**src/rtl/tophat_subtract.sv**
```systemverilog
// Top-hat / baseline removal stage: delays the raw stream in a circular RAM and
// emits the saturated difference raw - baseline, LAG samples apart, as an AXI stream.
module tophat_subtract #(
    parameter int DATA_WIDTH = 16,
    parameter int LAG        = 35,
    parameter int DEPTH      = 128,
    localparam int PTR_W     = (DEPTH > 1) ? $clog2(DEPTH) : 1,
    localparam int CNT_W     = $clog2(DEPTH + 1),
    localparam int DROP_W    = $clog2(LAG + 2)
) (
    input  logic                  clk,
    input  logic                  areset,
    input  logic [DATA_WIDTH-1:0] axis_raw_tdata,
    input  logic                  axis_raw_tvalid,
    output logic                  axis_raw_tready,
    input  logic [DATA_WIDTH-1:0] axis_base_tdata,
    input  logic                  axis_base_tvalid,
    output logic                  axis_base_tready,
    output logic [DATA_WIDTH-1:0] axis_out_tdata,
    output logic                  axis_out_tvalid,
    input  logic                  axis_out_tready,
    output logic                  sat_flag,
    output logic [1:0]            dbg_state,
    output logic [CNT_W-1:0]      dbg_count,
    output logic [PTR_W-1:0]      dbg_wr_ptr,
    output logic [PTR_W-1:0]      dbg_rd_ptr,
    output logic [DROP_W-1:0]     dbg_drop_cnt
);

    // Every stream transfers on a cycle where tvalid && tready are both high at the
    // rising clock edge; tdata/tvalid of the output are held until that happens.

    typedef enum logic [1:0] {
        S_IDLE  = 2'd0,
        S_FETCH = 2'd1,
        S_CALC  = 2'd2,
        S_OUT   = 2'd3
    } state_t;

    localparam logic [CNT_W-1:0]  DEPTH_C = CNT_W'(DEPTH);
    localparam logic [PTR_W-1:0]  PTR_MAX = PTR_W'(DEPTH - 1);
    localparam logic [DROP_W-1:0] LAG_C   = DROP_W'(LAG);

    state_t                  state;
    logic [PTR_W-1:0]        wr_ptr;
    logic [PTR_W-1:0]        rd_ptr;
    logic [CNT_W-1:0]        count;
    logic [DROP_W-1:0]       drop_cnt;
    logic [DATA_WIDTH-1:0]   base_reg;
    logic [DATA_WIDTH-1:0]   rd_data;
    logic [DATA_WIDTH-1:0]   mem [DEPTH];

    logic                    raw_push;
    logic                    base_hs;
    logic                    pop;
    logic                    warm;
    logic [DATA_WIDTH:0]     diff;
    logic                    sat_hi;
    logic                    sat_lo;
    logic [DATA_WIDTH-1:0]   sat_val;

    function automatic logic [PTR_W-1:0] ptr_next(input logic [PTR_W-1:0] p);
        return (p == PTR_MAX) ? '0 : p + 1'b1;
    endfunction

    assign warm     = drop_cnt < LAG_C;
    assign pop      = state == S_FETCH;
    assign raw_push = axis_raw_tvalid && axis_raw_tready;
    assign base_hs  = axis_base_tvalid && axis_base_tready;

    // Ready for baselines only uses the registered count, so a raw write landing in
    // the same cycle cannot be consumed before it is actually in the RAM.
    assign axis_raw_tready  = !areset && (count < DEPTH_C);
    assign axis_base_tready = !areset && (state == S_IDLE) && (warm || count != '0);

    // One extra bit holds the full difference; overflow shows as top two bits differing.
    assign diff   = {rd_data[DATA_WIDTH-1], rd_data} - {base_reg[DATA_WIDTH-1], base_reg};
    assign sat_hi = !diff[DATA_WIDTH] && diff[DATA_WIDTH-1];
    assign sat_lo = diff[DATA_WIDTH] && !diff[DATA_WIDTH-1];

    always_comb begin
        sat_val = diff[DATA_WIDTH-1:0];
        if (sat_hi) begin
            sat_val = {1'b0, {(DATA_WIDTH-1){1'b1}}};
        end else if (sat_lo) begin
            sat_val = {1'b1, {(DATA_WIDTH-1){1'b0}}};
        end
    end

    always_ff @(posedge clk) begin
        if (raw_push) begin
            mem[wr_ptr] <= axis_raw_tdata;
        end
        if (pop) begin
            rd_data <= mem[rd_ptr];
        end
    end

    always_ff @(posedge clk or posedge areset) begin
        if (areset) begin
            wr_ptr <= '0;
            rd_ptr <= '0;
            count  <= '0;
        end else begin
            if (raw_push) begin
                wr_ptr <= ptr_next(wr_ptr);
            end
            if (pop) begin
                rd_ptr <= ptr_next(rd_ptr);
            end
            case ({raw_push, pop})
                2'b10:   count <= count + 1'b1;
                2'b01:   count <= count - 1'b1;
                default: count <= count;
            endcase
        end
    end

    always_ff @(posedge clk or posedge areset) begin
        if (areset) begin
            state           <= S_IDLE;
            drop_cnt        <= '0;
            base_reg        <= '0;
            axis_out_tdata  <= '0;
            axis_out_tvalid <= 1'b0;
            sat_flag        <= 1'b0;
        end else begin
            case (state)
                S_IDLE: begin
                    if (base_hs) begin
                        // Early baselines have no raw partner yet and are discarded.
                        if (warm) begin
                            drop_cnt <= drop_cnt + 1'b1;
                        end else begin
                            base_reg <= axis_base_tdata;
                            state    <= S_FETCH;
                        end
                    end
                end
                S_FETCH: begin
                    state <= S_CALC;
                end
                S_CALC: begin
                    axis_out_tdata  <= sat_val;
                    axis_out_tvalid <= 1'b1;
                    if (sat_hi || sat_lo) begin
                        sat_flag <= 1'b1;
                    end
                    state <= S_OUT;
                end
                S_OUT: begin
                    if (axis_out_tready) begin
                        axis_out_tvalid <= 1'b0;
                        state           <= S_IDLE;
                    end
                end
                default: begin
                    state <= S_IDLE;
                end
            endcase
        end
    end

    assign dbg_state    = state;
    assign dbg_count    = count;
    assign dbg_wr_ptr   = wr_ptr;
    assign dbg_rd_ptr   = rd_ptr;
    assign dbg_drop_cnt = drop_cnt;

endmodule

```
**config.mk**
```make
export PLATFORM = asap7
export DESIGN_NAME = tophat_subtract
export DESIGN_NICKNAME = d
export VERILOG_FILES = /design/src/rtl/tophat_subtract.sv
export SDC_FILE = /design/constraint.sdc
export NUM_CORES = 2
export LEC_CHECK = 0
export BUFFER_PORTS_ARGS = -buffer_cell BUFx4_ASAP7_75t_R
export CELL_PAD_IN_SITES_DETAIL_PLACEMENT = 1
export CELL_PAD_IN_SITES_GLOBAL_PLACEMENT = 1
export CORE_ASPECT_RATIO = 2
export CORE_MARGIN = 1
export CORE_UTILIZATION = 55
export CORNER = BC
export CTS_CLUSTER_DIAMETER = 50
export DETAILED_ROUTE_END_ITERATION = 10
export HOLD_SLACK_MARGIN = 2.0
export PLACE_DENSITY_LB_ADDON = 0.1
export SLEW_MARGIN = 10
export SYNTH_ARGS = -nofsm -noshare
export SYNTH_HDL_FRONTEND = slang
export SYNTH_SLANG_ARGS = --single-unit
```
**constraint.sdc**
```tcl
# times in ps, capacitances in fF
create_clock -name clk -period 830 [get_ports clk]
set_input_delay 41.5 -clock clk [delete_from_list [all_inputs] [get_ports clk]]
set_output_delay 41.5 -clock clk [all_outputs]
set_load 1 [all_outputs]
```
Word-level counts from Yosys, hierarchy flattened
Memory sizes are Yosys's and may differ from the RTL's. A register that Yosys moved wholly into a read port is not among the register bits.
Index checks and enable logic that the tools add are counted.
{ "word_totals": {"reg_bits": 64, "latchBits": 0, "ramBits": 2048, "mem_bits_ro": 0, "in_bits": 37, "word_cells": 63, "mem_count": 1} }
{ "op_classes": {"add_sub_neg": 6, "mul": 0, "n_div": 0, "n_lt_le_gt_ge": 2, "eq_ne": 10, "n_shift": 0, "mux": 13, "n_bitwise": 1, "reduce_logical": 21} }
{ "mem_list": {"columns": ["memory", "depth", "width", "rd", "rd_ports_with_merged_regs", "wr", "line", "rtl"], "rows": [
  ["mem", 128, 16, 1, 1, 1, "51", "logic [DATA_WIDTH-1:0] mem [DEPTH];"]
]} }
{ "ops": {"columns": ["op", "count"], "rows": [
  ["16-bit 2-to-1 mux", 2],
  ["16-bit by 16-bit subtractor with 17-bit output", 1],
  ["8-bit case mux with 2 select lines", 1],
  ["7-bit by 1-bit adder with 7-bit output, second input constant", 2],
  ["7-bit equality test, second input constant", 2],
  ["7-bit 2-to-1 mux", 2],
  ["3-bit AND reduction", 3],
  ["8-bit by 1-bit adder with 8-bit output, second input constant", 1],
  ["8-bit < comparator, second input constant", 1],
  ["2-bit case mux with 4 select lines", 1],
  ["8-bit nonzero test", 1],
  ["8-bit by 1-bit subtractor with 8-bit output, second input constant", 1],
  ["1-bit logical AND", 7],
  ["6-bit by 1-bit adder with 6-bit output, second input constant", 1],
  ["2-bit equality test, second input constant", 3],
  ["6-bit < comparator, second input constant", 1],
  ["2-bit 2-to-1 mux", 3],
  ["2-bit != test, second input constant", 3],
  ["2-bit by 1-bit equality test with 1-bit output, second input constant", 2],
  ["2-bit AND reduction", 2],
  ["2-bit nonzero test", 2],
  ["1-bit logical NOT", 3],
  ["1-bit 2-to-1 mux", 3],
  ["2-bit logical NOT", 1],
  ["other kinds (3)", 4]
]} }

Depth between registers and ports, before layout
{ "logic_depth": {"depth_word": 6, "ltp_mapped": 13, "depth_no_buf": 13} }

Worst setup path after synthesis
Ideal clock, no wire load.
{ "synth_timing": {"path_kind": "reg2reg", "start": "register base_reg[3]", "end": "register axis_out_tdata[11]", "arrival_time_ps": 404.2, "required_time_ps": 824.1, "slack_ps": 419.8, "stages_incl_launch_ff": 13, "cell_sequence": "DFFASRHQNx1 XNOR2x2 OA211x2 OA31x2 OA31x2 AOI221x1 MAJx2 MAJx2 FAx1 NAND2x1 AND3x1 NAND2x1 OA211x2"} }
{ "synth_between": {"elab_chain_cells": 5, "elab_cells_between_ends": 7, "cone_classes": "add/sub: 1; mux: 2; reduce/logical: 4"} }
{ "synth_lines": {"columns": ["item", "line", "rtl"], "rows": [
  ["from (decl)", "49", "logic [DATA_WIDTH-1:0] base_reg;"],
  ["from (signal assigned)", "135", "base_reg <= axis_base_tdata;"],
  ["16-bit by 16-bit subtractor with 17-bit output (*)", "77", "assign diff = {rd_data[DATA_WIDTH-1], rd_data} - {base_reg[DATA_WIDTH-1], base_reg};"],
  ["1-bit logical NOT", "79", "assign sat_lo = diff[DATA_WIDTH] && !diff[DATA_WIDTH-1];"],
  ["1-bit logical AND", "79", null],
  ["16-bit 2-to-1 mux", "85", "end else if (sat_lo) begin"],
  ["16-bit 2-to-1 mux (*)", "83", "if (sat_hi) begin"],
  ["to (signal assigned)", "144", "axis_out_tdata <= sat_val;"],
  ["to (decl)", "19", "output logic [DATA_WIDTH-1:0] axis_out_tdata,"]
]} }
Every way passes the cells marked *; elsewhere a longest branch is shown, timed or not.
A chain may end at the register's enable or synchronous reset.

==> metrics.yaml <==
run_status: "finished clean"
synth-seq-cells: 2128
async_flop_share_pct: 3.01
drt_first_pass_iters: 5
grt_pass1_vias: 90000
clock_skew_ps: 24.8
drv_cap: 0
dieArea_mm2: 0.00283
n_antenna_cell: 0
power.density_mw_per_mm2: 10300
grt_max_degree: 207
max_stage_delay_ps: 76
synth_top_cells_by_count: "2433 x AO21x1, 2064 x DFFHQNx1, 2049 x NOR2x1"
seq_area_frac_synth_pct: 43.6
fin_setup_tns_ps: 0
insertion_delay_ps: 102
fillers: 17400
seq_power_share_pct: 37.8
largest_reg_flops: 2048
area_growth_pct: 1.67
synth.avg_cell_area_um2: 0.129
io-pin-count: 87
crit_required_ps: 916
grt_usage_pct: 16.4
fmax_ghz: 1.84
synth_top_area_share_pct: 41.9
hpwl_mm: 24.1
ys_warn_count: 1
m4_wirelength_mm: 3.29
synth_top_area_cell: "DFFHQNx1"
antenna_left: 0
wl_per_cell_um: 3.53
drive_gt1_share_pct: 20.0
grt_pass1_wl_mm: 56.8
critPathCaptureType: "flip-flop"
swShare_pct: 34.3
cts_resized: 0
wl_m2_mm: 13.2
grt_overflow: 0
htreeDepth: 3
nNetsFinal: 10600
die_h_um: 74.3
post-route-min-period_ps: 544
regMostFlops: "mem"
p_leak_nw: 940
finalSetupViolations: 0
core_mm2: 0.00260
p_sw_mw: 5.16
tightest_slew_ps: 281
path_class: "reg2reg"
cp_cell_sequence: "INVx11, BUFx16f, BUFx16f, BUFx6f, OA211x2, OR3x1, OA211x2, OA33x2, AO211x2"
clk_pin_slew_worst_paths_ps: 18
drc: 0
routed_via_density: 8.69
arrival_ps: 630
multi_input_area_um2: 705
hold_viol: 0
whs_ps: 10.3
synth.distinct_cells: 42
grt_util_m3_pct: 38.7
regArea_um2: 626
netlist_instances: 11100
cts_buffer_depth: 3
power_frac_comb_pct: 40.8
finalCritPeriodShare_pct: 65.5
relSlewSlack_pct: 12.0
cts_tree: "done"
start_util_pct: 55.2
grt_busiest_layer: "M3"
port_buffers: 86
gp_congestion: 0.606
hold_class: "in2reg"
num_rows: 267
grtUsagem4_pct: 2.00
drt_first_iter_violations: 2047
die_x_um: 38.1
internal-power_mw: 9.89
start_kind: "flip-flop"
syn_area_mm2: 0.00144
rsz0062_at_grt: "false"
wirelength_mm: 39.8
clock_sinks: 2128
synth_flop_cell: "DFFHQNx1"
cp_max_fo: 78
maxSlewViolCount: 0
m3WireLength_mm: 21.9
ir_worst_vdd_uv: 4650
cpMaxStageDelayCell: "DFFASRHQNx1"
synth.most_common_cell: "AO21x1"
synth_area_leaders: "DFFHQNx1 42%, AO21x1 15%, NOR2x1 12%, OA211x2 5.6%, BUFx2 4.4%"
vias: 97900
grt_use_m2_pct: 34.1
power_frac_clock_pct: 21.4
cts_buffers: 95
cts_root_buf: "BUFx16f"
==> layer usage <==
layer	up-vias	share of wire [%]
M1	35900	-
M2	56600	33
M3	4969	55
M4	420	8.3
M5	10	3.2
M6	6	0.033
M7	-	0.20
==> placed cells by master, fill, tap and decap left out, drive strengths merged, types with 60 or more instances in the layout <==
| cell | instances |
|---|---|
| TIEHI | 64 |
| OR4 | 195 |
| AND4 | 60 |
| OR2 | 244 |
| OAI21 | 67 |
| AO21 | 2433 |
| NAND2 | 585 |
| INV | 559 |
| DFFHQN | 2064 |
| OA211 | 684 |
| DFFASRHQN | 64 |
| AOI211 | 175 |
| NOR2 | 2049 |
| AOI21 | 60 |
| BUF | 464 |
| AND2 | 485 |
| OA21 | 97 |
==> worst paths after layout <==
path | startpoint | endpoint | slack, ps | cells past startpoint
worst max-delay path | dbg_rd_ptr[0] | rd_data[4] | 286 | 9
worst min-delay path | axis_raw_tdata[11] | mem[107][11] | 10 | 3
worst max register to register | dbg_rd_ptr[0] | rd_data[4] | 286 | 9
worst min register to register | axis_out_tdata[6] | axis_out_tdata[6] | 40 | 1
max in group asynchronous | areset | dbg_wr_ptr[4] | 729 | 7
min in group asynchronous | areset | sat_flag | 26 | 7
==> what timing repair did <==
action                     CTS  global route
hold endpoints to repair   464             0
hold buffers               147             0
setup endpoints to repair    0             0
setup buffers                0             0
==> area by class of cell <==
cell class / instances / share of cell area (%)
Tie cell: 64 / 0.192
Clock buffer: 142 / 3.47
Clock inverter: 28 / 0.189
Timing Repair Buffer: 322 / 2.08
Inverter: 533 / 1.62
Sequential cell: 2128 / 42.9
Multi-Input combinational cell: 7389 / 48.3
Tap cell: 668 / 1.33
==> worst max-delay path, delay by kind of cell (launching register included) <==
family,cells,cell delay (ps)
buffers and inverters,4,156
AOI/OAI and AO/OA,4,128
DFF,1,76
and+or+nand+nor,1,27
==> power by group through the flow <==
stage / sequential, mW / clock [mW] / combinational [mW]
floorplan: 5.74 / 0 / 5.13
global placement: 5.83 / 0 / 5.94
detailed placement: 5.84 / 0 / 5.98
CTS: 5.70 / 3.23 / 6.03
global route: 5.72 / 3.32 / 6.31
finish: 5.69 / 3.22 / 6.14
==> cells by family after synthesis <==
| group | Yosys count | synth area share [%] |
|---|---|---|
| flops | 2128 | 43.6 |
| xor+xnor | 46 | 0.513 |
| buf+inv | 1608 | 7.36 |
| fa+ha+maj | 11 | 0.121 |
| compound gates | 3617 | 25.4 |
| other cells | 1 | 0.00304 |
| simple gates | 3715 | 23.0 |
==> per-stage QoR <==
| step | cells | worst slack (ps) | utilization [%] | total power [mW] | instance area, um2 |
|---|---|---|---|---|---|
| after global placement | 11000 | 345 | 53.6 | 11.8 | 1390 |
| after detailed placement | 11000 | 358 | 53.6 | 11.8 | 1390 |
| after CTS | 11300 | 353 | 56.1 | 15.0 | 1460 |
| after floorplan | 11200 | 420 | - | 10.9 | 1440 |
| after global routing | 11300 | 290 | 56.2 | 15.4 | 1460 |
| final | 11300 | 286 | 56.2 | 15.1 | 1460 |
No activity file was read; power rests on OpenSTA's default activity.
